Note: the PDK is modified. The flow below ran on IHP SG13G2 with a modified .lib file, in which the cells' delays, pin capacitances and power were randomly rescaled. The results are therefore not those of the original IHP SG13G2. The other PDK files (.lef, .gds, wire RC) are unchanged.

## config.mk

```make
export PLATFORM = ihp-sg13g2
export DESIGN_NAME = multicycle_controller
export DESIGN_NICKNAME = d
export VERILOG_FILES = /design/src/rtl/multicycle_controller.sv
export SDC_FILE = /design/constraint.sdc
export NUM_CORES = 1
export LEC_CHECK = 0
export BUFFER_PORTS_ARGS = -buffer_cell sg13g2_buf_4
export CAP_MARGIN = 20
export CORE_AREA = 20 20 83 86
export DETAILED_ROUTE_END_ITERATION = 8
export DIE_AREA = 0 0 103 106
export LIB_FILES = /design/modified/sg13g2_stdcell_typ_1p20V_25C.lib
export REMOVE_ABC_BUFFERS = 1
export SLEW_MARGIN = 0
export SYNTH_ARGS = -nofsm -noshare
export SYNTH_HDL_FRONTEND = slang
export SYNTH_SLANG_ARGS = --single-unit
```

## constraint.sdc

```tcl
create_clock -name clk -period 1.46 [get_ports clk]
set_input_delay 0.073 -clock clk [delete_from_list [all_inputs] [get_ports clk]]
set_output_delay 0.073 -clock clk [all_outputs]
set_load 0.02 [all_outputs]
```

## src/rtl/multicycle_controller.sv

```systemverilog
// Multicycle MIPS control unit: Moore FSM sequencing fetch/decode/execute/memory/writeback,
// with MemReady stalls and illegal-encoding detection (illegal instructions retire as NOPs).
module multicycle_controller #(
  parameter int ALUCTRL_W    = 3,
  parameter bit SUPPORT_ADDI = 1'b1,
  parameter bit SUPPORT_J    = 1'b1
) (
  input  logic                 clk,
  input  logic                 reset,
  input  logic [5:0]           OP,
  input  logic [5:0]           Funct,
  input  logic                 Zero,
  input  logic                 MemReady,
  output logic                 IorD,
  output logic                 MemWrite,
  output logic                 IRWrite,
  output logic                 RegDst,
  output logic                 MemtoReg,
  output logic                 RegWrite,
  output logic                 ALUSrcA,
  output logic [1:0]           ALUSrcB,
  output logic [1:0]           PCSrc,
  output logic                 PCEn,
  output logic [ALUCTRL_W-1:0] ALUControl,
  output logic                 Illegal,
  output logic [3:0]           State
);

  typedef enum logic [3:0] {
    S_FETCH    = 4'd0,
    S_DECODE   = 4'd1,
    S_MEMADR   = 4'd2,
    S_MEMREAD  = 4'd3,
    S_MEMWB    = 4'd4,
    S_MEMWRITE = 4'd5,
    S_EXECUTE  = 4'd6,
    S_ALUWB    = 4'd7,
    S_BRANCH   = 4'd8,
    S_ADDIEX   = 4'd9,
    S_ADDIWB   = 4'd10,
    S_JUMP     = 4'd11
  } state_t;

  state_t     r_state;
  state_t     w_next;
  logic       w_iord, w_memwrite, w_irwrite, w_regdst, w_memtoreg, w_regwrite;
  logic       w_alusrca, w_pcwrite, w_branch, w_illegal;
  logic [1:0] w_alusrcb, w_pcsrc, w_aluop;
  logic [2:0] w_alu;

  // Unsupported opcodes map to FETCH, which doubles as the illegal-opcode indication.
  function automatic state_t decode_next(input logic [5:0] op);
    case (op)
      6'b100011, 6'b101011: decode_next = S_MEMADR;
      6'b000000:            decode_next = S_EXECUTE;
      6'b000100:            decode_next = S_BRANCH;
      6'b001000:            decode_next = SUPPORT_ADDI ? S_ADDIEX : S_FETCH;
      6'b000010:            decode_next = SUPPORT_J ? S_JUMP : S_FETCH;
      default:              decode_next = S_FETCH;
    endcase
  endfunction

  function automatic logic funct_known(input logic [5:0] f);
    case (f)
      6'b100000, 6'b100010, 6'b100100, 6'b100101, 6'b101010: funct_known = 1'b1;
      default:                                               funct_known = 1'b0;
    endcase
  endfunction

  function automatic logic [2:0] funct_alu(input logic [5:0] f);
    case (f)
      6'b100010: funct_alu = 3'b110;
      6'b100100: funct_alu = 3'b000;
      6'b100101: funct_alu = 3'b001;
      6'b101010: funct_alu = 3'b111;
      default:   funct_alu = 3'b010;
    endcase
  endfunction

  // State register
  always_ff @(posedge clk) begin
    if (reset) begin
      r_state <= S_FETCH;
    end else begin
      r_state <= w_next;
    end
  end

  // Next-state logic
  always_comb begin
    w_next = S_FETCH;
    case (r_state)
      S_FETCH:    w_next = MemReady ? S_DECODE : S_FETCH;
      S_DECODE:   w_next = decode_next(OP);
      S_MEMADR:   w_next = (OP == 6'b100011) ? S_MEMREAD : S_MEMWRITE;
      S_MEMREAD:  w_next = MemReady ? S_MEMWB : S_MEMREAD;
      S_MEMWRITE: w_next = MemReady ? S_FETCH : S_MEMWRITE;
      S_EXECUTE:  w_next = funct_known(Funct) ? S_ALUWB : S_FETCH;
      S_ADDIEX:   w_next = S_ADDIWB;
      default:    w_next = S_FETCH;
    endcase
  end

  // Moore output decode; only FETCH (MemReady) and the illegal checks look at inputs
  always_comb begin
    w_iord     = 1'b0;
    w_memwrite = 1'b0;
    w_irwrite  = 1'b0;
    w_regdst   = 1'b0;
    w_memtoreg = 1'b0;
    w_regwrite = 1'b0;
    w_alusrca  = 1'b0;
    w_alusrcb  = 2'b00;
    w_pcsrc    = 2'b00;
    w_aluop    = 2'b00;
    w_pcwrite  = 1'b0;
    w_branch   = 1'b0;
    w_illegal  = 1'b0;
    case (r_state)
      S_FETCH: begin
        w_alusrcb = 2'b01;
        w_irwrite = MemReady;
        w_pcwrite = MemReady;
      end
      S_DECODE: begin
        w_alusrcb = 2'b11;
        w_illegal = (decode_next(OP) == S_FETCH);
      end
      S_MEMADR: begin
        w_alusrca = 1'b1;
        w_alusrcb = 2'b10;
      end
      S_MEMREAD:  w_iord = 1'b1;
      S_MEMWB: begin
        w_memtoreg = 1'b1;
        w_regwrite = 1'b1;
      end
      S_MEMWRITE: begin
        w_iord     = 1'b1;
        w_memwrite = 1'b1;
      end
      S_EXECUTE: begin
        w_alusrca = 1'b1;
        w_aluop   = 2'b10;
        w_illegal = ~funct_known(Funct);
      end
      S_ALUWB: begin
        w_regdst   = 1'b1;
        w_regwrite = 1'b1;
      end
      S_BRANCH: begin
        w_alusrca = 1'b1;
        w_aluop   = 2'b01;
        w_pcsrc   = 2'b01;
        w_branch  = 1'b1;
      end
      S_ADDIEX: begin
        w_alusrca = 1'b1;
        w_alusrcb = 2'b10;
      end
      S_ADDIWB:   w_regwrite = 1'b1;
      S_JUMP: begin
        w_pcsrc   = 2'b10;
        w_pcwrite = 1'b1;
      end
      default:    w_iord = 1'b0;
    endcase
  end

  // ALU control from ALUOp and Funct
  always_comb begin
    w_alu = 3'b010;
    case (w_aluop)
      2'b01:   w_alu = 3'b110;
      2'b10:   w_alu = funct_alu(Funct);
      default: w_alu = 3'b010;
    endcase
  end

  // Write enables are suppressed while reset is sampled so an abandoned instruction cannot commit.
  assign IorD       = w_iord;
  assign MemWrite   = w_memwrite & ~reset;
  assign IRWrite    = w_irwrite & ~reset;
  assign RegDst     = w_regdst;
  assign MemtoReg   = w_memtoreg;
  assign RegWrite   = w_regwrite & ~reset;
  assign ALUSrcA    = w_alusrca;
  assign ALUSrcB    = w_alusrcb;
  assign PCSrc      = w_pcsrc;
  assign PCEn       = (w_pcwrite | (w_branch & Zero)) & ~reset;
  assign ALUControl = ALUCTRL_W'(w_alu);
  assign Illegal    = w_illegal & ~reset;
  assign State      = r_state;

endmodule

```

## ihp-sg13g2_excerpts/config.mk

```make
# Excerpt of ihp-sg13g2/config.mk
# A value set with ?= is a default, which the design's own settings replace.
export DONT_USE_CELLS += \
sg13g2_lgcp_1 \
sg13g2_sighold \
sg13g2_slgcp_1 \
sg13g2_dfrbp_2
export CORE_MARGIN ?= 17.5
export PLACE_DENSITY ?= 0.65
export MIN_ROUTING_LAYER    ?= Metal2
export MAX_ROUTING_LAYER    ?= Metal5
```

## ihp-sg13g2_excerpts/tech.lef

```lef
# Excerpt of ihp-sg13g2/lef/sg13g2_tech.lef
LAYER Metal1
  TYPE ROUTING ;
  DIRECTION HORIZONTAL ;
  PITCH 0.42 ;
  WIDTH 0.16 ;
END Metal1
LAYER Metal2
  TYPE ROUTING ;
  DIRECTION VERTICAL ;
  PITCH 0.48 ;
  WIDTH 0.20 ;
END Metal2
LAYER Metal3
  TYPE ROUTING ;
  DIRECTION HORIZONTAL ;
  PITCH 0.42 ;
  WIDTH 0.20 ;
END Metal3
LAYER Metal4
  TYPE ROUTING ;
  DIRECTION VERTICAL ;
  PITCH 0.48 ;
  WIDTH 0.20 ;
END Metal4
LAYER Metal5
  TYPE ROUTING ;
  DIRECTION HORIZONTAL ;
  PITCH 0.42 ;
  WIDTH 0.20 ;
END Metal5
# Excerpt of ihp-sg13g2/lef/sg13g2_stdcell.lef
SITE CoreSite
  CLASS CORE ;
  SIZE 0.48 BY 3.78 ;
END CoreSite
```

## ihp-sg13g2_excerpts/setRC.tcl

```tcl
# Excerpt of ihp-sg13g2/setRC.tcl
# Resistance in kohm and capacitance in pF, per um of wire. Final timing uses extracted values instead.
set_layer_rc -layer Metal2 -resistance 2.53519E-03 -capacitance 1.69121E-04
set_layer_rc -layer Metal3 -resistance 1.54329E-03 -capacitance 1.82832E-04
set_layer_rc -layer Metal4 -resistance 6.31424E-04 -capacitance 1.66454E-04
set_layer_rc -layer Metal5 -resistance 6.84051E-04 -capacitance 8.57431E-05
set_wire_rc -signal -resistance 2.07259E-03 -capacitance 1.73072E-04
set_wire_rc -clock -resistance 2.48603E-03 -capacitance 1.44812E-04
```

## ihp-sg13g2_excerpts/modified/cells.lib

```liberty
/* Modified .lib (not the original IHP SG13G2 values) */
/* An excerpt, not the whole library; the values are the modified ones that the flow read. It holds,
   for a selection of cell families, the type with the most instances after synthesis of the first
   run. It also covers part of the worst setup path after synthesis of the first run. Delay tables
   are given for some arcs of that path, cut to the rows and columns near its slews and loads. Where
   several tables fit an arc's edges, the slowest sets its delay; tables that set no delay on this
   path are left out. Further tables are examples, with their first few index points only. Other
   cells, attributes and tables are omitted. */
/* /design/modified/sg13g2_stdcell_typ_1p20V_25C.lib (modified) */
library (sg13g2_stdcell_typ_1p20V_25C) {
  delay_model : table_lookup;
  capacitive_load_unit (1,pf);
  leakage_power_unit : "1pW";
  time_unit : "1ns";
  voltage_unit : "1V";
  nom_voltage : 1.2;
  power_lut_template (POWER_7x7ds1) {
    variable_1 : input_transition_time;
    variable_2 : total_output_net_capacitance;
  }
  lu_table_template (TIMING_DELAY_7x7ds1) {
    variable_1 : input_net_transition;
    variable_2 : total_output_net_capacitance;
  }
  power_lut_template (passive_POWER_7x1ds1) {
    variable_1 : input_transition_time;
  }
  cell (sg13g2_a21oi_1) {
    area : 9.072;
    cell_leakage_power : 129.359;
    pin (Y) {
      direction : "output";
      function : "!((A1*A2)+B1)";
      internal_power () {
        related_pin : "B1";
        rise_power (POWER_7x7ds1) {
          index_1 ("0.0186, 0.0966");
          index_2 ("0.001, 0.0234, 0.039");
          values ( \
            "0.0015213, 0.00182483, 0.00179683", \
            "0.00148097, 0.00165601, 0.00168859" \
          );
        }
      }
    }
    pin (A1) {
      direction : "input";
      capacitance : 0.00349615;
    }
    pin (A2) {
      direction : "input";
      capacitance : 0.00353741;
    }
    pin (B1) {
      direction : "input";
      capacitance : 0.00333882;
    }
  }
  cell (sg13g2_a22oi_1) {
    area : 10.8486;
    pin (Y) {
      direction : "output";
      function : "!((A1*A2)+(B1*B2))";
      timing () {
        related_pin : "A2";
        timing_sense : negative_unate;
        timing_type : combinational;
        when : "(A1 * B1)";
        cell_fall (TIMING_DELAY_7x7ds1) {
          index_1 ("0.0186, 0.0966");
          index_2 ("0.001, 0.0234");
          values ( \
            "0.0614455, 0.182057", \
            "0.0997853, 0.229469" \
          );
        }
      }
    }
    pin (A1) {
      direction : "input";
      capacitance : 0.00360019;
    }
    pin (A2) {
      direction : "input";
      capacitance : 0.003591;
    }
    pin (B1) {
      direction : "input";
      capacitance : 0.00352393;
    }
    pin (B2) {
      direction : "input";
      capacitance : 0.00349785;
    }
  }
  cell (sg13g2_and2_1) {
    area : 9.072;
    pin (X) {
      direction : "output";
      function : "(A*B)";
      timing () {
        related_pin : "A";
        timing_sense : positive_unate;
        timing_type : combinational;
        cell_rise (TIMING_DELAY_7x7ds1) {
          index_1 ("0.0186, 0.0966");
          index_2 ("0.001, 0.0234, 0.039");
          values ( \
            "0.100109, 0.203974, 0.269965", \
            "0.148716, 0.25405, 0.319927" \
          );
        }
      }
    }
    pin (A) {
      direction : "input";
      capacitance : 0.00239001;
    }
    pin (B) {
      direction : "input";
      capacitance : 0.00238395;
    }
  }
  cell (sg13g2_and4_1) {
    area : 14.5152;
    cell_leakage_power : 142.794;
    pin (X) {
      direction : "output";
      function : "(A*B*C*D)";
    }
    pin (A) {
      direction : "input";
      capacitance : 0.00222758;
    }
    pin (B) {
      direction : "input";
      capacitance : 0.00234604;
    }
    pin (C) {
      direction : "input";
      capacitance : 0.00234172;
    }
    pin (D) {
      direction : "input";
      capacitance : 0.0023492;
    }
  }
  cell (sg13g2_buf_4) {
    area : 14.5152;
    pin (X) {
      direction : "output";
      function : "A";
      timing () {
        related_pin : "A";
        timing_sense : positive_unate;
        timing_type : combinational;
        cell_rise (TIMING_DELAY_7x7ds1) {
          index_1 ("0.174, 0.3294");
          index_2 ("0.001, 0.0936, 0.156");
          values ( \
            "0.206, 0.320934, 0.384189", \
            "0.269723, 0.392438, 0.454092" \
          );
        }
      }
    }
    pin (A) {
      direction : "input";
      capacitance : 0.00388726;
    }
  }
  cell (sg13g2_buf_8) {
    area : 23.5872;
    cell_leakage_power : 630.348;
    pin (X) {
      direction : "output";
      function : "A";
    }
    pin (A) {
      direction : "input";
      capacitance : 0.00899407;
    }
  }
  cell (sg13g2_dfrbpq_1) {
    area : 48.9888;
    cell_leakage_power : 275.679;
    pin (Q) {
      direction : "output";
      function : "IQ";
      timing () {
        related_pin : "CLK";
        timing_sense : non_unate;
        timing_type : rising_edge;
        cell_rise (TIMING_DELAY_7x7ds1) {
          index_1 ("0.0186, 0.0966");
          index_2 ("0.0234, 0.039");
          values ( \
            "0.245927, 0.294008", \
            "0.288269, 0.336479" \
          );
        }
      }
    }
    pin (CLK) {
      direction : "input";
      capacitance : 0.00232653;
      internal_power () {
        rise_power (passive_POWER_7x1ds1) {
          index_1 ("0.0186, 0.0966");
          values ( \
            "0.0121515, 0.0117266" \
          );
        }
      }
    }
    pin (D) {
      direction : "input";
      capacitance : 0.00119248;
    }
    pin (RESET_B) {
      direction : "input";
      capacitance : 0.00427279;
    }
    ff (IQ,IQN) {
      clear : "RESET_B'";
      clocked_on : "CLK";
      next_state : "D";
    }
  }
  cell (sg13g2_inv_1) {
    area : 5.4432;
    cell_leakage_power : 66.7834;
    pin (Y) {
      direction : "output";
      function : "!(A)";
      timing () {
        related_pin : "A";
        timing_sense : negative_unate;
        timing_type : combinational;
        cell_rise (TIMING_DELAY_7x7ds1) {
          index_1 ("0.0186, 0.0966");
          index_2 ("0.001, 0.0234");
          values ( \
            "0.0345487, 0.142627", \
            "0.0669201, 0.213997" \
          );
        }
      }
    }
    pin (A) {
      direction : "input";
      capacitance : 0.00235131;
    }
  }
  cell (sg13g2_mux2_1) {
    area : 18.144;
    cell_leakage_power : 201.998;
    pin (X) {
      direction : "output";
      function : "(!S*A0)+(S*A1)";
      timing () {
        related_pin : "A0";
        timing_sense : positive_unate;
        timing_type : combinational;
        cell_rise (TIMING_DELAY_7x7ds1) {
          index_1 ("0.0186, 0.0966, 0.174");
          index_2 ("0.001, 0.0234, 0.039");
          values ( \
            "0.0863164, 0.163473, 0.211971", \
            "0.125117, 0.202637, 0.251241", \
            "0.151521, 0.230016, 0.278776" \
          );
        }
      }
    }
    pin (A0) {
      direction : "input";
      capacitance : 0.00289177;
    }
    pin (A1) {
      direction : "input";
      capacitance : 0.00299999;
    }
    pin (S) {
      direction : "input";
      capacitance : 0.00525232;
    }
  }
  cell (sg13g2_nand2b_2) {
    area : 14.5152;
    cell_leakage_power : 141.392;
    pin (Y) {
      direction : "output";
      function : "!(!A_N*B)";
      timing () {
        related_pin : "A_N";
        timing_sense : positive_unate;
        timing_type : combinational;
        cell_rise (TIMING_DELAY_7x7ds1) {
          index_1 ("0.0186, 0.0966");
          index_2 ("0.001, 0.0468");
          values ( \
            "0.103888, 0.208432", \
            "0.16419, 0.269696" \
          );
        }
      }
    }
    pin (A_N) {
      direction : "input";
      capacitance : 0.00215569;
    }
    pin (B) {
      direction : "input";
      capacitance : 0.00550335;
    }
  }
  cell (sg13g2_nor2_1) {
    area : 7.2576;
    cell_leakage_power : 67.9973;
    pin (Y) {
      direction : "output";
      function : "!(A+B)";
      internal_power () {
        related_pin : "B";
        rise_power (POWER_7x7ds1) {
          index_1 ("0.0186, 0.0966");
          index_2 ("0.001, 0.0234");
          values ( \
            "0.00257644, 0.00305833", \
            "0.00248022, 0.00276618" \
          );
        }
      }
    }
    pin (A) {
      direction : "input";
      capacitance : 0.00255417;
    }
    pin (B) {
      direction : "input";
      capacitance : 0.00245201;
    }
  }
  cell (sg13g2_nor3_1) {
    area : 9.072;
    pin (Y) {
      direction : "output";
      function : "!(A+B+C)";
      timing () {
        related_pin : "C";
        timing_sense : negative_unate;
        timing_type : combinational;
        cell_rise (TIMING_DELAY_7x7ds1) {
          index_1 ("0.0186, 0.0966, 0.174");
          index_2 ("0.001, 0.0234, 0.039");
          values ( \
            "0.0907005, 0.42224, 0.647653", \
            "0.131881, 0.470778, 0.697075", \
            "0.159056, 0.520818, 0.746599" \
          );
        }
      }
    }
    pin (A) {
      direction : "input";
      capacitance : 0.00252922;
    }
    pin (B) {
      direction : "input";
      capacitance : 0.0025387;
    }
    pin (C) {
      direction : "input";
      capacitance : 0.00243496;
    }
  }
  cell (sg13g2_o21ai_1) {
    area : 9.072;
    cell_leakage_power : 70.9184;
    pin (Y) {
      direction : "output";
      function : "!((A1+A2)*B1)";
      timing () {
        related_pin : "A1";
        timing_sense : negative_unate;
        timing_type : combinational;
        cell_rise (TIMING_DELAY_7x7ds1) {
          index_1 ("0.0186, 0.0966");
          index_2 ("0.001, 0.0234");
          values ( \
            "0.110957, 0.371221", \
            "0.158278, 0.425013" \
          );
        }
      }
    }
    pin (A1) {
      direction : "input";
      capacitance : 0.0032704;
    }
    pin (A2) {
      direction : "input";
      capacitance : 0.00324038;
    }
    pin (B1) {
      direction : "input";
      capacitance : 0.00311334;
    }
  }
  cell (sg13g2_or2_1) {
    area : 9.072;
    cell_leakage_power : 86.1713;
    pin (X) {
      direction : "output";
      function : "(A+B)";
      timing () {
        related_pin : "A";
        timing_sense : positive_unate;
        timing_type : combinational;
        cell_rise (TIMING_DELAY_7x7ds1) {
          index_1 ("0.0186, 0.0966");
          index_2 ("0.001, 0.0234, 0.039");
          values ( \
            "0.0603124, 0.130905, 0.177378", \
            "0.100078, 0.17123, 0.21776" \
          );
        }
      }
    }
    pin (A) {
      direction : "input";
      capacitance : 0.00202437;
    }
    pin (B) {
      direction : "input";
      capacitance : 0.00188364;
    }
  }
  cell (sg13g2_tiehi) {
    area : 7.2576;
    cell_leakage_power : 50.5175;
    pin (L_HI) {
      direction : "output";
      function : "1";
    }
  }
  cell (sg13g2_xnor2_1) {
    area : 14.5152;
    cell_leakage_power : 124.651;
    pin (Y) {
      direction : "output";
      function : "!(A^B)";
      timing () {
        related_pin : "A";
        timing_sense : non_unate;
        timing_type : combinational;
        cell_rise (TIMING_DELAY_7x7ds1) {
          index_1 ("0.0186, 0.0966, 0.174");
          index_2 ("0.001, 0.0234, 0.039");
          values ( \
            "0.0652753, 0.223698, 0.331616", \
            "0.0983254, 0.2623, 0.370655", \
            "0.118857, 0.29564, 0.404932" \
          );
        }
      }
    }
    pin (A) {
      direction : "input";
      capacitance : 0.00494718;
    }
    pin (B) {
      direction : "input";
      capacitance : 0.00447771;
    }
  }
}
```

The following results are with the modified .lib, not the original.
After elaboration in Yosys (flattened, before gate mapping). Cells that the tools add are included.

Mux-type cells: 25. Reductions and logical operators: 9. Bitwise logic cells: 9. Eq/ne operators: 23.

Operators by type and width (number): $eq 6x6->1 const B (7); $pmux 4 s7 (1); $pmux 4 s5 (1); $eq 4x3->1 const B (4); $eq 4x4->1 const B (4); $mux 3 (4); $pmux 3 s4 (1); $mux 1 (11); $eq 4x2->1 const B (2); $logic_not 4->1 (2); $pmux 2 s2 (2); $and 1x1->1 (6); $eq 6x2->1 const B (1); $eq 6x3->1 const B (1); $eq 6x4->1 const B (1); $logic_not 6->1 (1); $pmux 2 s3 (1); $pmux 3 s2 (1); $reduce_or 2->1 (3); $reduce_or 5->1 (1); $eq 4x1->1 const B (1); $mux 4 (1); $pmux 1 s2 (2); $reduce_or 4->1 (1); 5 further kinds (6).

Logic and storage cells: 67. Bits in registers: 4.

Logic depth before layout (Yosys ltp). Gate-level depths: netlist of the first run.

Word-level depth: 7. Gate-level depth with buffers: 5. Depth with buffers taken out: 4.

Worst setup path after synthesis of the first run. No wires, ideal clock.

Path kind: reg2out. Start: register r_state[1], in the netlist State[1]. End: output port PCEn. Buffers on the path: 1. Required time: 1.387 ns. Data arrival time: 1.175 ns. Setup slack: 0.212 ns. Stages on the path, launching flop included: 5. Path through: dfrbpq_1 buf_4 and2_1 a22oi_1 nor3_1.

Word-level cells in the longest chain between the ends: 5.

RTL lines: from (decl) (line 44) `state_t r_state;`; from (signal assigned) (line 85) `r_state <= w_next;`; $eq 4x4->1 (line 119) `case (r_state)`; $mux 1 (line 119); $and 1x1->1 (line 190) `assign PCEn = (w_pcwrite | (w_branch & Zero)) & ~reset;`; $or 1x1->1 (*) (line 190); $and 1x1->1 (*) (line 190); to (decl) (line 23) `output logic PCEn,`.

Every way passes the cells marked *; elsewhere a longest branch is shown, timed or not.

Final worst setup path of the first run.
Start: register r_state[3], in the netlist State[3]. End: output port RegWrite.

Word-level cells in the longest chain between the ends: 4.

RTL lines: $eq 4x4->1 / $eq 4x3->1 (equally long branches) (line 119); $reduce_or 3->1 (no source line) (*); $mux 1 (*) (line 119); $and 1x1->1 (*) (line 186) `assign RegWrite = w_regwrite & ~reset;`; to (decl) (line 19) `output logic RegWrite,`.

Marked as above.

Cells and area after synthesis of the first run, for the excerpt's cell types.
Cells by type: nor2_1 (number 15, area 108.9 um2); a21oi_1 (number 11, area 99.8 um2); nor3_1 (number 9, area 81.6 um2); or2_1 (number 7, area 63.5 um2); a22oi_1 (number 6, area 65.1 um2); nand2b_2 (number 5, area 72.6 um2); dfrbpq_1 (number 4, area 196.0 um2); o21ai_1 (number 4, area 36.3 um2); inv_1 (number 4, area 21.8 um2); buf_8 (number 2, area 47.2 um2); mux2_1 (number 2, area 36.3 um2); xnor2_1 (number 2, area 29.0 um2); and4_1 (number 1, area 14.5 um2); buf_4 (number 1, area 14.5 um2); and2_1 (number 1, area 9.1 um2); tiehi (number 1, area 7.3 um2); other types (13) (number 20, area 232.2 um2); total (number 95, area 1135.6 um2).

Slew, load and delay along the worst setup path after synthesis of the first run. No wires, ideal clock.

Path kind: reg2out. Clock arrival at the launching flip-flop: 0.0000 ns.

Arc by arc: dfrbpq_1 (timing arc CLK -> Q, edge in and out rise -> rise, input slew 0.0000 ns, fanout 6, load 0.0369 pF, arc delay 0.2774 ns, output arrival 0.2774 ns); buf_4 (timing arc A -> X, edge in and out rise -> rise, input slew 0.1744 ns, fanout 10, load 0.0343 pF, arc delay 0.2475 ns, output arrival 0.5249 ns); and2_1 (timing arc A -> X, edge in and out rise -> rise, input slew 0.0822 ns, fanout 1, load 0.0036 pF, arc delay 0.1522 ns, output arrival 0.6770 ns); a22oi_1 (timing arc A2 -> Y, edge in and out rise -> fall, input slew 0.0467 ns, fanout 1, load 0.0024 pF, arc delay 0.0828 ns, output arrival 0.7599 ns); nor3_1 (timing arc C -> Y, edge in and out fall -> rise, input slew 0.0900 ns, fanout 1, load 0.0200 pF, arc delay 0.4154 ns, output arrival 1.1752 ns).

Data arrival time: 1.1752 ns. Required time: 1.3870 ns. Setup slack: 0.2118 ns.

The following results are with the modified .lib, not the original.
==> flow_summary.ini, run 1 <==
[route]
first_pass_iters = 4
drc_errors = 0
metal2_length_mm = 1.97
routed_wirelength_mm = 3.32
drt.antenna.violating_nets = 0
num_vias = 809
vias_per_cell = 5.39
drt_iter0_markers = 38
metal3_length_mm = 1.32
wl_per_cell_um = 22.1
route.metal4.wl_um = 27

[flow_run]
cap_viol_max_count = 0

[min_path]
hold_path_depth = 3
min_path_type = in -> reg
hold_start = OP[2]
min_to = State[3]

[cells_and_area]
syn_to_final_growth_pct = 60.9
antenna_cells = 0
fin_util = 0.484
final_cells = 150
layout.nets = 168
largest_reg_flops = 4
num-fill-cells = 249
final_cell_area_um2 = 1830
drive_above_1_share = 0.400

[sta]
setup_violations = 0
slew_viol_final = 0
relSlewSlack = 0.873
timing.hold.ws_ns = 0.133
rsz0062_at_grt = yes
drv_fanout = 0
hold_viol = 0
fmax_ghz = 0.700
skew_ns = 0.00280
fin_crit_sh = 0.979
tightest_slew_ns = 0.319
finalSetupTns_ns = 0
setup_ws_ns = 0.0313
min_period_ns = 1.43

[setup_path]
rr_startpoint = State[1]
ff2ff_path_depth = 5
start_kind = flip-flop
r2r-end = State[1]
end_kind = output pin
arrival_ns = 1.36
worstSetupPathType = reg -> out
worstPathRequired_ns = 1.39
r2r_slack_ns = 0.13
cp_max_fo = 7

[cts]
cts.root.buffer_cell = buf_2
cts_tree = built
clock_path_buffers = 2
cts_made_buffers = 3
ctsHoldBuffers = 0
clock_latency_ns = 0.20
clkSinkCount = 4
cts.clk_slew.worst_paths_ns = 0.04
htreeDepth = 1

[die]
core-area_um2 = 3770
rows = 16
initial_utilization = 0.301
die_w_um = 103
die-height_um = 106
die_area_um2 = 10900
io_pins = 36
taps = 0

[logic_synthesis]
synth_top_flop_cell = dfrbpq_1
synth_xor_area_frac = 0.0256
synth_warnings = 1
post-synth-top-count-cell = nor2_1
synth.avg_cell_area_um2 = 12.0
synth_area_leaders = dfrbpq_1, nor2_1, a21oi_1
yosysSeqAreaShare = 0.173
synth-compound-area-share = 0.201
synthCells = 95
ys_ff_latch = 4
syn_area_um2 = 1140
synthSimpleGateAreaFrac = 0.481
synth_top_cell_area_share = 0.173
synth_comb_area_leader = simple AND/OR/NAND/NOR gates
synth_cell_types = 29
synth_common_cells = nor2_1, a21oi_1, nor3_1
muxShareOfSynthArea = 0.0320
synth_area_leader_cell = dfrbpq_1

[run_status]
status = finished clean

[global_routing]
grt_pass1_wl_mm = 5.17
grt_pass1_vias = 838
antenna_found_initial = 0
grt_start_max_net_pins = 8
gr-total-overflow = 0
grt_use_total = 0.0423

[pwr]
total_power_uw = 319
ir_drop_uv = 1890
p_leak_nw = 114
p_per_area_nw_per_um2 = 175

[placement]
dpl_cell_area_um2 = 1650
place_inst = 136
port_buffers = 35
hpwlAfterDp_mm = 2.73
place_ws_ns = 0.106
place_congestion = 0.517
==> critical path: stages (launching register included) <==
cell	delay (ns)
dfrbpq_2	0.22
nand2b_2	0.25
nor2_1	0.18
o21ai_1	0.18
a21oi_1	0.14
buf_4	0.19
==> layout make-up <==
class                      count  area [um^2]  share of cell area
clock buffer                   3         27.2              0.0149
sequential                     4          203               0.111
timing repair buffer          53          679               0.371
tie                            4         29.0              0.0159
inverter                       4         21.8              0.0119
multi-input combinational     82          867               0.475
==> cells in the final DEF, fill, tap and decap left out, types with 4 or more instances in the layout <==
master,Yosys,layout
a21oi_1,11,10
a22oi_1,6,6
buf_1,0,14
buf_2,1,6
buf_4,1,33
dfrbpq_2,0,4
inv_1,4,4
nand2b_1,4,4
nand2b_2,5,5
nor2_1,15,14
nor3_1,9,7
nor3_2,2,4
o21ai_1,4,4
or2_1,7,7
tiehi,1,4
==> cells by family (layout without fill, tap and decap cells) <==
kind of cell / Yosys count / count (layout)
AO/OA/AOI/OAI: 23 / 23
other: 1 / 4
buffers and inverters: 8 / 60
XOR/XNOR: 2 / 2
multiplexers: 2 / 2
flip-flops: 4 / 4
AND/OR/NAND/NOR: 55 / 55
==> timing repair <==
item / 4_1_cts / 5_1_grt
setup buffers: 7 / 4
pin swaps: 1 / 3
setup endpoints to repair: 6 / 11
gates resized for setup: 6 / 8
==> layer usage <==
| layer | global-route usage | vias up | share of wire |
|---|---|---|---|
| Metal3 | 0.0573 | 10 | 0.40 |
| Metal5 | 0 | - | 0 |
| Metal2 | 0.122 | 356 | 0.60 |
| Metal4 | 0 | 0 | 0.0081 |
| Metal1 | - | 443 | - |
==> power breakdown <==
group          internal, mW  total (mW)  switching, mW
registers             0.167       0.168        0.00184
logic                0.0463      0.0893         0.0430
clock network        0.0370      0.0611         0.0240
total                 0.250       0.319         0.0688
==> how the worst max path moves through the flow <==
stage | from | cells past startpoint | slack (ns) | end
floorplan | State[3] | 3 | 0.16 | ALUControl[0]
detailed placement | State[0] | 5 | 0.11 | PCEn
global route | State[3] | 5 | -0.08 | RegWrite
CTS | State[1] | 5 | -0.02 | PCEn
finish | State[3] | 5 | 0.03 | RegWrite
global placement | State[0] | 5 | 0.14 | PCEn
Note: power is estimated with default switching activity, not from simulation.
==> run 2, diff against run 1 <==
==> constraint.sdc (replaced) <==
create_clock -name clk -period 1.4 [get_ports clk]
set_input_delay 0.07 -clock clk [delete_from_list [all_inputs] [get_ports clk]]
set_output_delay 0.07 -clock clk [all_outputs]
set_load 0.02 [all_outputs]
The following results are with the modified .lib, not the original.
==> flow_summary.ini, run 2 (same netlist as run 1, synthesis figures left out) <==
[route]
drt_iter0_markers = 86
metal2_length_mm = 2.05
first_pass_iters = 4
wl_per_cell_um = 22.9
drc_errors = 0
routed_wirelength_mm = 3.52
metal3_length_mm = 1.41
drt.antenna.violating_nets = 0
route.metal4.wl_um = 57
num_vias = 861
vias_per_cell = 5.59

[run_status]
status = complete, but fails checks
failed_checks = setup timing

[global_routing]
antenna_found_initial = 0
grt_pass1_wl_mm = 5.39
grt_start_max_net_pins = 8
grt_use_total = 0.0441
gr-total-overflow = 0
grt_pass1_vias = 857

[sta]
skew_ns = 0.00630
drv_fanout = 0
slew_viol_final = 0
setup_ws_ns = -0.0288
relSlewSlack = 0.868
fmax_ghz = 0.700
min_period_ns = 1.43
setup_violations = 2
rsz0062_at_grt = yes
tightest_slew_ns = 0.331
timing.hold.ws_ns = 0.135
fin_crit_sh = 1.02
hold_viol = 0

[setup_path]
r2r-end = State[1]
r2r_slack_ns = 0.08
end_kind = output pin
worstPathRequired_ns = 1.33
ff2ff_path_depth = 6
arrival_ns = 1.36
crit_slowest_cell = nor2b_2
cp_max_fo = 6
start_kind = flip-flop
worstPathCellList = nand2b_2 > nor3_2 > nor2b_2 > buf_8
cp_slowest_stage_delay_ns = 0.29
rr_startpoint = State[3]
worstSetupPathType = reg -> out

[cts]
clock_path_buffers = 2
clkSinkCount = 4
cts.clk_slew.worst_paths_ns = 0.04
htreeDepth = 1
cts_made_buffers = 3
cts.root.buffer_cell = buf_2
clock_latency_ns = 0.21
cts_tree = built

[die]
io_pins = 36
die_w_um = 103
die-height_um = 106
core-area_um2 = 3770
die_area_um2 = 10900
taps = 0
initial_utilization = 0.301
rows = 16

[pwr]
p_leak_nw = 112
sw_frac_of_total = 0.221
pwr-share-clk = 0.190
intPower_uw = 265
p_switching_uw = 75.3
ir_drop_uv = 1620
seq_power_share = 0.517
p_per_area_nw_per_um2 = 180
comb_power_share = 0.293

[placement]
place_congestion = 0.515
port_buffers = 35
hpwlAfterDp_mm = 2.74

[cells_and_area]
largest_reg_flops = 4
seqCellArea_um2 = 203
layout.nets = 172
num-fill-cells = 244
antenna_cells = 0
final_common_cell = buf_4
multi_input_comb_area_um2 = 864
drive_above_1_share = 0.403
final_cell_mix = buf_4, buf_1, nor2_1, a21oi_1, nor3_1
syn_to_final_growth_pct = 66.8
fin_util = 0.502

[min_path]
min_to = State[3]
hold_path_depth = 3
hold_start = OP[2]
min_path_type = in -> reg

[flow_run]
cap_viol_max_count = 0
## run 2: how the worst max path moves through the flow
stage | startpoint | to | slack, ns | cells past startpoint
after floorplan | State[3] | ALUControl[0] | 0.11 | 3
after global placement | State[0] | RegWrite | 0.10 | 6
after detailed placement | State[0] | RegWrite | 0.11 | 6
after CTS | State[3] | ALUControl[0] | -0.02 | 4
after global routing | State[0] | ALUControl[0] | -0.13 | 4
final | State[0] | ALUControl[0] | -0.03 | 4
## run 2: layout make-up
cell class / count / area share
inverter: 4 / 0.0115
multi-input combinational: 82 / 0.456
timing repair buffer: 57 / 0.396
tie: 4 / 0.0153
clock buffer: 3 / 0.0144
sequential: 4 / 0.107
## run 2: repair_timing
| action | in CTS | in global routing |
|---|---|---|
| hold endpoints to repair | 0 | 0 |
| setup buffers | 11 | 3 |
| resized for setup | 10 | 8 |
| hold buffers | 0 | 0 |
| setup endpoints to repair | 5 | 14 |
| pin swaps | 3 | 3 |
## run 2: per-stage QoR
step                area [um^2]  std cells  TNS (ns)  setup slack, ns  total power, mW
finish                     1890        154   -0.0440          -0.0288            0.341
global route               1890        154    -0.731           -0.126            0.358
CTS                        1820        151   -0.0229          -0.0229            0.337
detailed placement         1660        137         0            0.110            0.262
global placement           1660        137         0            0.105            0.262
floorplan                  1090         94         0            0.105            0.214
## run 2: routing by layer
| layer | part of all wire | GRT usage |
|---|---|---|
| Metal4 | 0.016 | 0 |
| Metal3 | 0.40 | 0.0606 |
| Metal2 | 0.58 | 0.126 |
| Metal5 | 0 | 0 |
## run 2: power groups by stage
stage	logic, mW	clock network (mW)	registers, mW
final	0.0997	0.0647	0.176
after global routing	0.109	0.0728	0.176
after CTS	0.0943	0.0662	0.176
after detailed placement	0.0856	0	0.177
after global placement	0.0848	0	0.177
after floorplan	0.0349	0	0.179
## run 2: worst max-delay path, delay by kind of cell (launching register included)
family / cells / cell delay (ns)
buf+inv: 1 / 0.16
simple gates: 3 / 0.76
flops: 1 / 0.24
==> run 3, diff against run 2 <==
--- a/config.mk
+++ b/config.mk
@@ -12,6 +12,7 @@
 export DIE_AREA = 0 0 103 106
 export LIB_FILES = /design/modified/sg13g2_stdcell_typ_1p20V_25C.lib
 export REMOVE_ABC_BUFFERS = 1
+export SKIP_CTS_REPAIR_TIMING = 1
 export SLEW_MARGIN = 0
 export SYNTH_ARGS = -nofsm -noshare
 export SYNTH_HDL_FRONTEND = slang
==> constraint.sdc (replaced) <==
create_clock -name clk -period 1.8 [get_ports clk]
set_input_delay 0.09 -clock clk [delete_from_list [all_inputs] [get_ports clk]]
set_output_delay 0.09 -clock clk [all_outputs]
set_load 0.02 [all_outputs]
The following results are with the modified .lib, not the original.
==> flow_summary.ini, run 3 (same netlist as run 1, synthesis figures left out) <==
[die]
rows = 16
die_area_um2 = 10900
die_w_um = 103
core-area_um2 = 3770
io_pins = 36
die-height_um = 106
initial_utilization = 0.301
taps = 0

[cts]
cts.root.buffer_cell = buf_2
clkSinkCount = 4
cts_tree = built
cts.clk_slew.worst_paths_ns = 0.04
clock_latency_ns = 0.20
cts_made_buffers = 3
htreeDepth = 1
clock_path_buffers = 2

[cells_and_area]
antenna_cells = 0
layout.nets = 155
largest_reg_flops = 4
final_cell_mix = buf_4, nor2_1, a21oi_1, nor3_1, or2_1
final_common_cell = buf_4
syn_to_final_growth_pct = 46.3
drive_above_1_share = 0.358
fin_util = 0.440

[sta]
drv_fanout = 0
tightest_slew_ns = 0.373
rsz0062_at_grt = no
setup_violations = 0
timing.hold.ws_ns = 0.178
slew_viol_final = 0
fin_crit_sh = 0.885
hold_viol = 0
min_period_ns = 1.59
fmax_ghz = 0.628
finalSetupTns_ns = 0
relSlewSlack = 0.851
skew_ns = 0.00293

[route]
vias_per_cell = 5.50
num_vias = 753
drc_errors = 0
first_pass_iters = 4
wl_per_cell_um = 23.2
drt_iter0_markers = 80
drt.antenna.violating_nets = 0
routed_wirelength_mm = 3.18

[pwr]
p_switching_uw = 54.0
pwr-share-clk = 0.201
p_per_area_nw_per_um2 = 152
intPower_uw = 198
p_leak_nw = 124
sw_frac_of_total = 0.214
comb_power_share = 0.258
ir_drop_uv = 2210
seq_power_share = 0.541

[setup_path]
arrival_ns = 1.50
crit_top_cell = or2_1
start_kind = flip-flop
worstPathCellList = buf_2 > or2_1 > or2_1 > or4_1 > a21oi_1 > buf_4
critical_path_buf_inv_count = 2
end_kind = output pin
crit_slowest_cell = dfrbpq_1
cp_slowest_stage_delay_ns = 0.28
cp_max_fo = 8
worstSetupPathType = reg -> out
worstPathRequired_ns = 1.71
crit_family = simple AND/OR/NAND/NOR gates
r2r_slack_ns = 0.48

[global_routing]
gr-total-overflow = 0
grt_pass1_vias = 773
grt_use_total = 0.0406
antenna_found_initial = 0
grt_start_max_net_pins = 9
grt_pass1_wl_mm = 4.93

[min_path]
min_path_type = in -> reg

[flow_run]
cap_viol_max_count = 0

[placement]
place_congestion = 0.523
port_buffers = 35
hpwlAfterDp_mm = 2.75

[run_status]
status = finished clean
[run 3: per-stage QoR]
step | setup WS, ns | instances | area (um^2) | total power [mW]
final | 0.208 | 137 | 1660 | 0.252
after global routing | 0.0557 | 137 | 1660 | 0.267
after CTS | 0.208 | 137 | 1660 | 0.253
after detailed placement | 0.438 | 134 | 1630 | 0.203
after global placement | 0.426 | 134 | 1630 | 0.203
after floorplan | 0.485 | 94 | 1090 | 0.167
[run 3: area by class of cell]
class                      count  area, um^2
clock buffer                   3        27.2
fill                         239        2110
inverter                       4        21.8
multi-input combinational     82         840
sequential                     4         196
tie                            4        29.0
timing repair buffer          40         548
[run 3: final timing paths]
path            start  endpoint  depth (start not counted)
max          State[2]   Illegal                          6
min             OP[2]  State[3]                          3
max reg2reg  State[3]  State[2]                          5
min reg2reg  State[3]  State[3]                          2
[run 3: power groups by stage]
| stage | registers, mW | logic, mW | clock network (mW) |
|---|---|---|---|
| after floorplan | 0.139 | 0.0271 | 0 |
| after global placement | 0.138 | 0.0646 | 0 |
| after detailed placement | 0.138 | 0.0652 | 0 |
| after CTS | 0.136 | 0.0654 | 0.0511 |
| after global routing | 0.136 | 0.0719 | 0.0583 |
| final | 0.136 | 0.0651 | 0.0506 |
[run 3: worst min-delay path, delay by kind of cell]
| family | cells | cell delay [ns] |
|---|---|---|
| simple gates | 1 | 0.08 |
| buf+inv | 1 | 0.09 |
| compound gates | 1 | 0.08 |
[run 3: routing by layer]
| layer | track usage | routed length, um | part of all wire |
|---|---|---|---|
| Metal5 | 0 | 0 | 0 |
| Metal3 | 0.0553 | 1230 | 0.39 |
| Metal2 | 0.116 | 1910 | 0.60 |
| Metal4 | 0 | 32 | 0.010 |
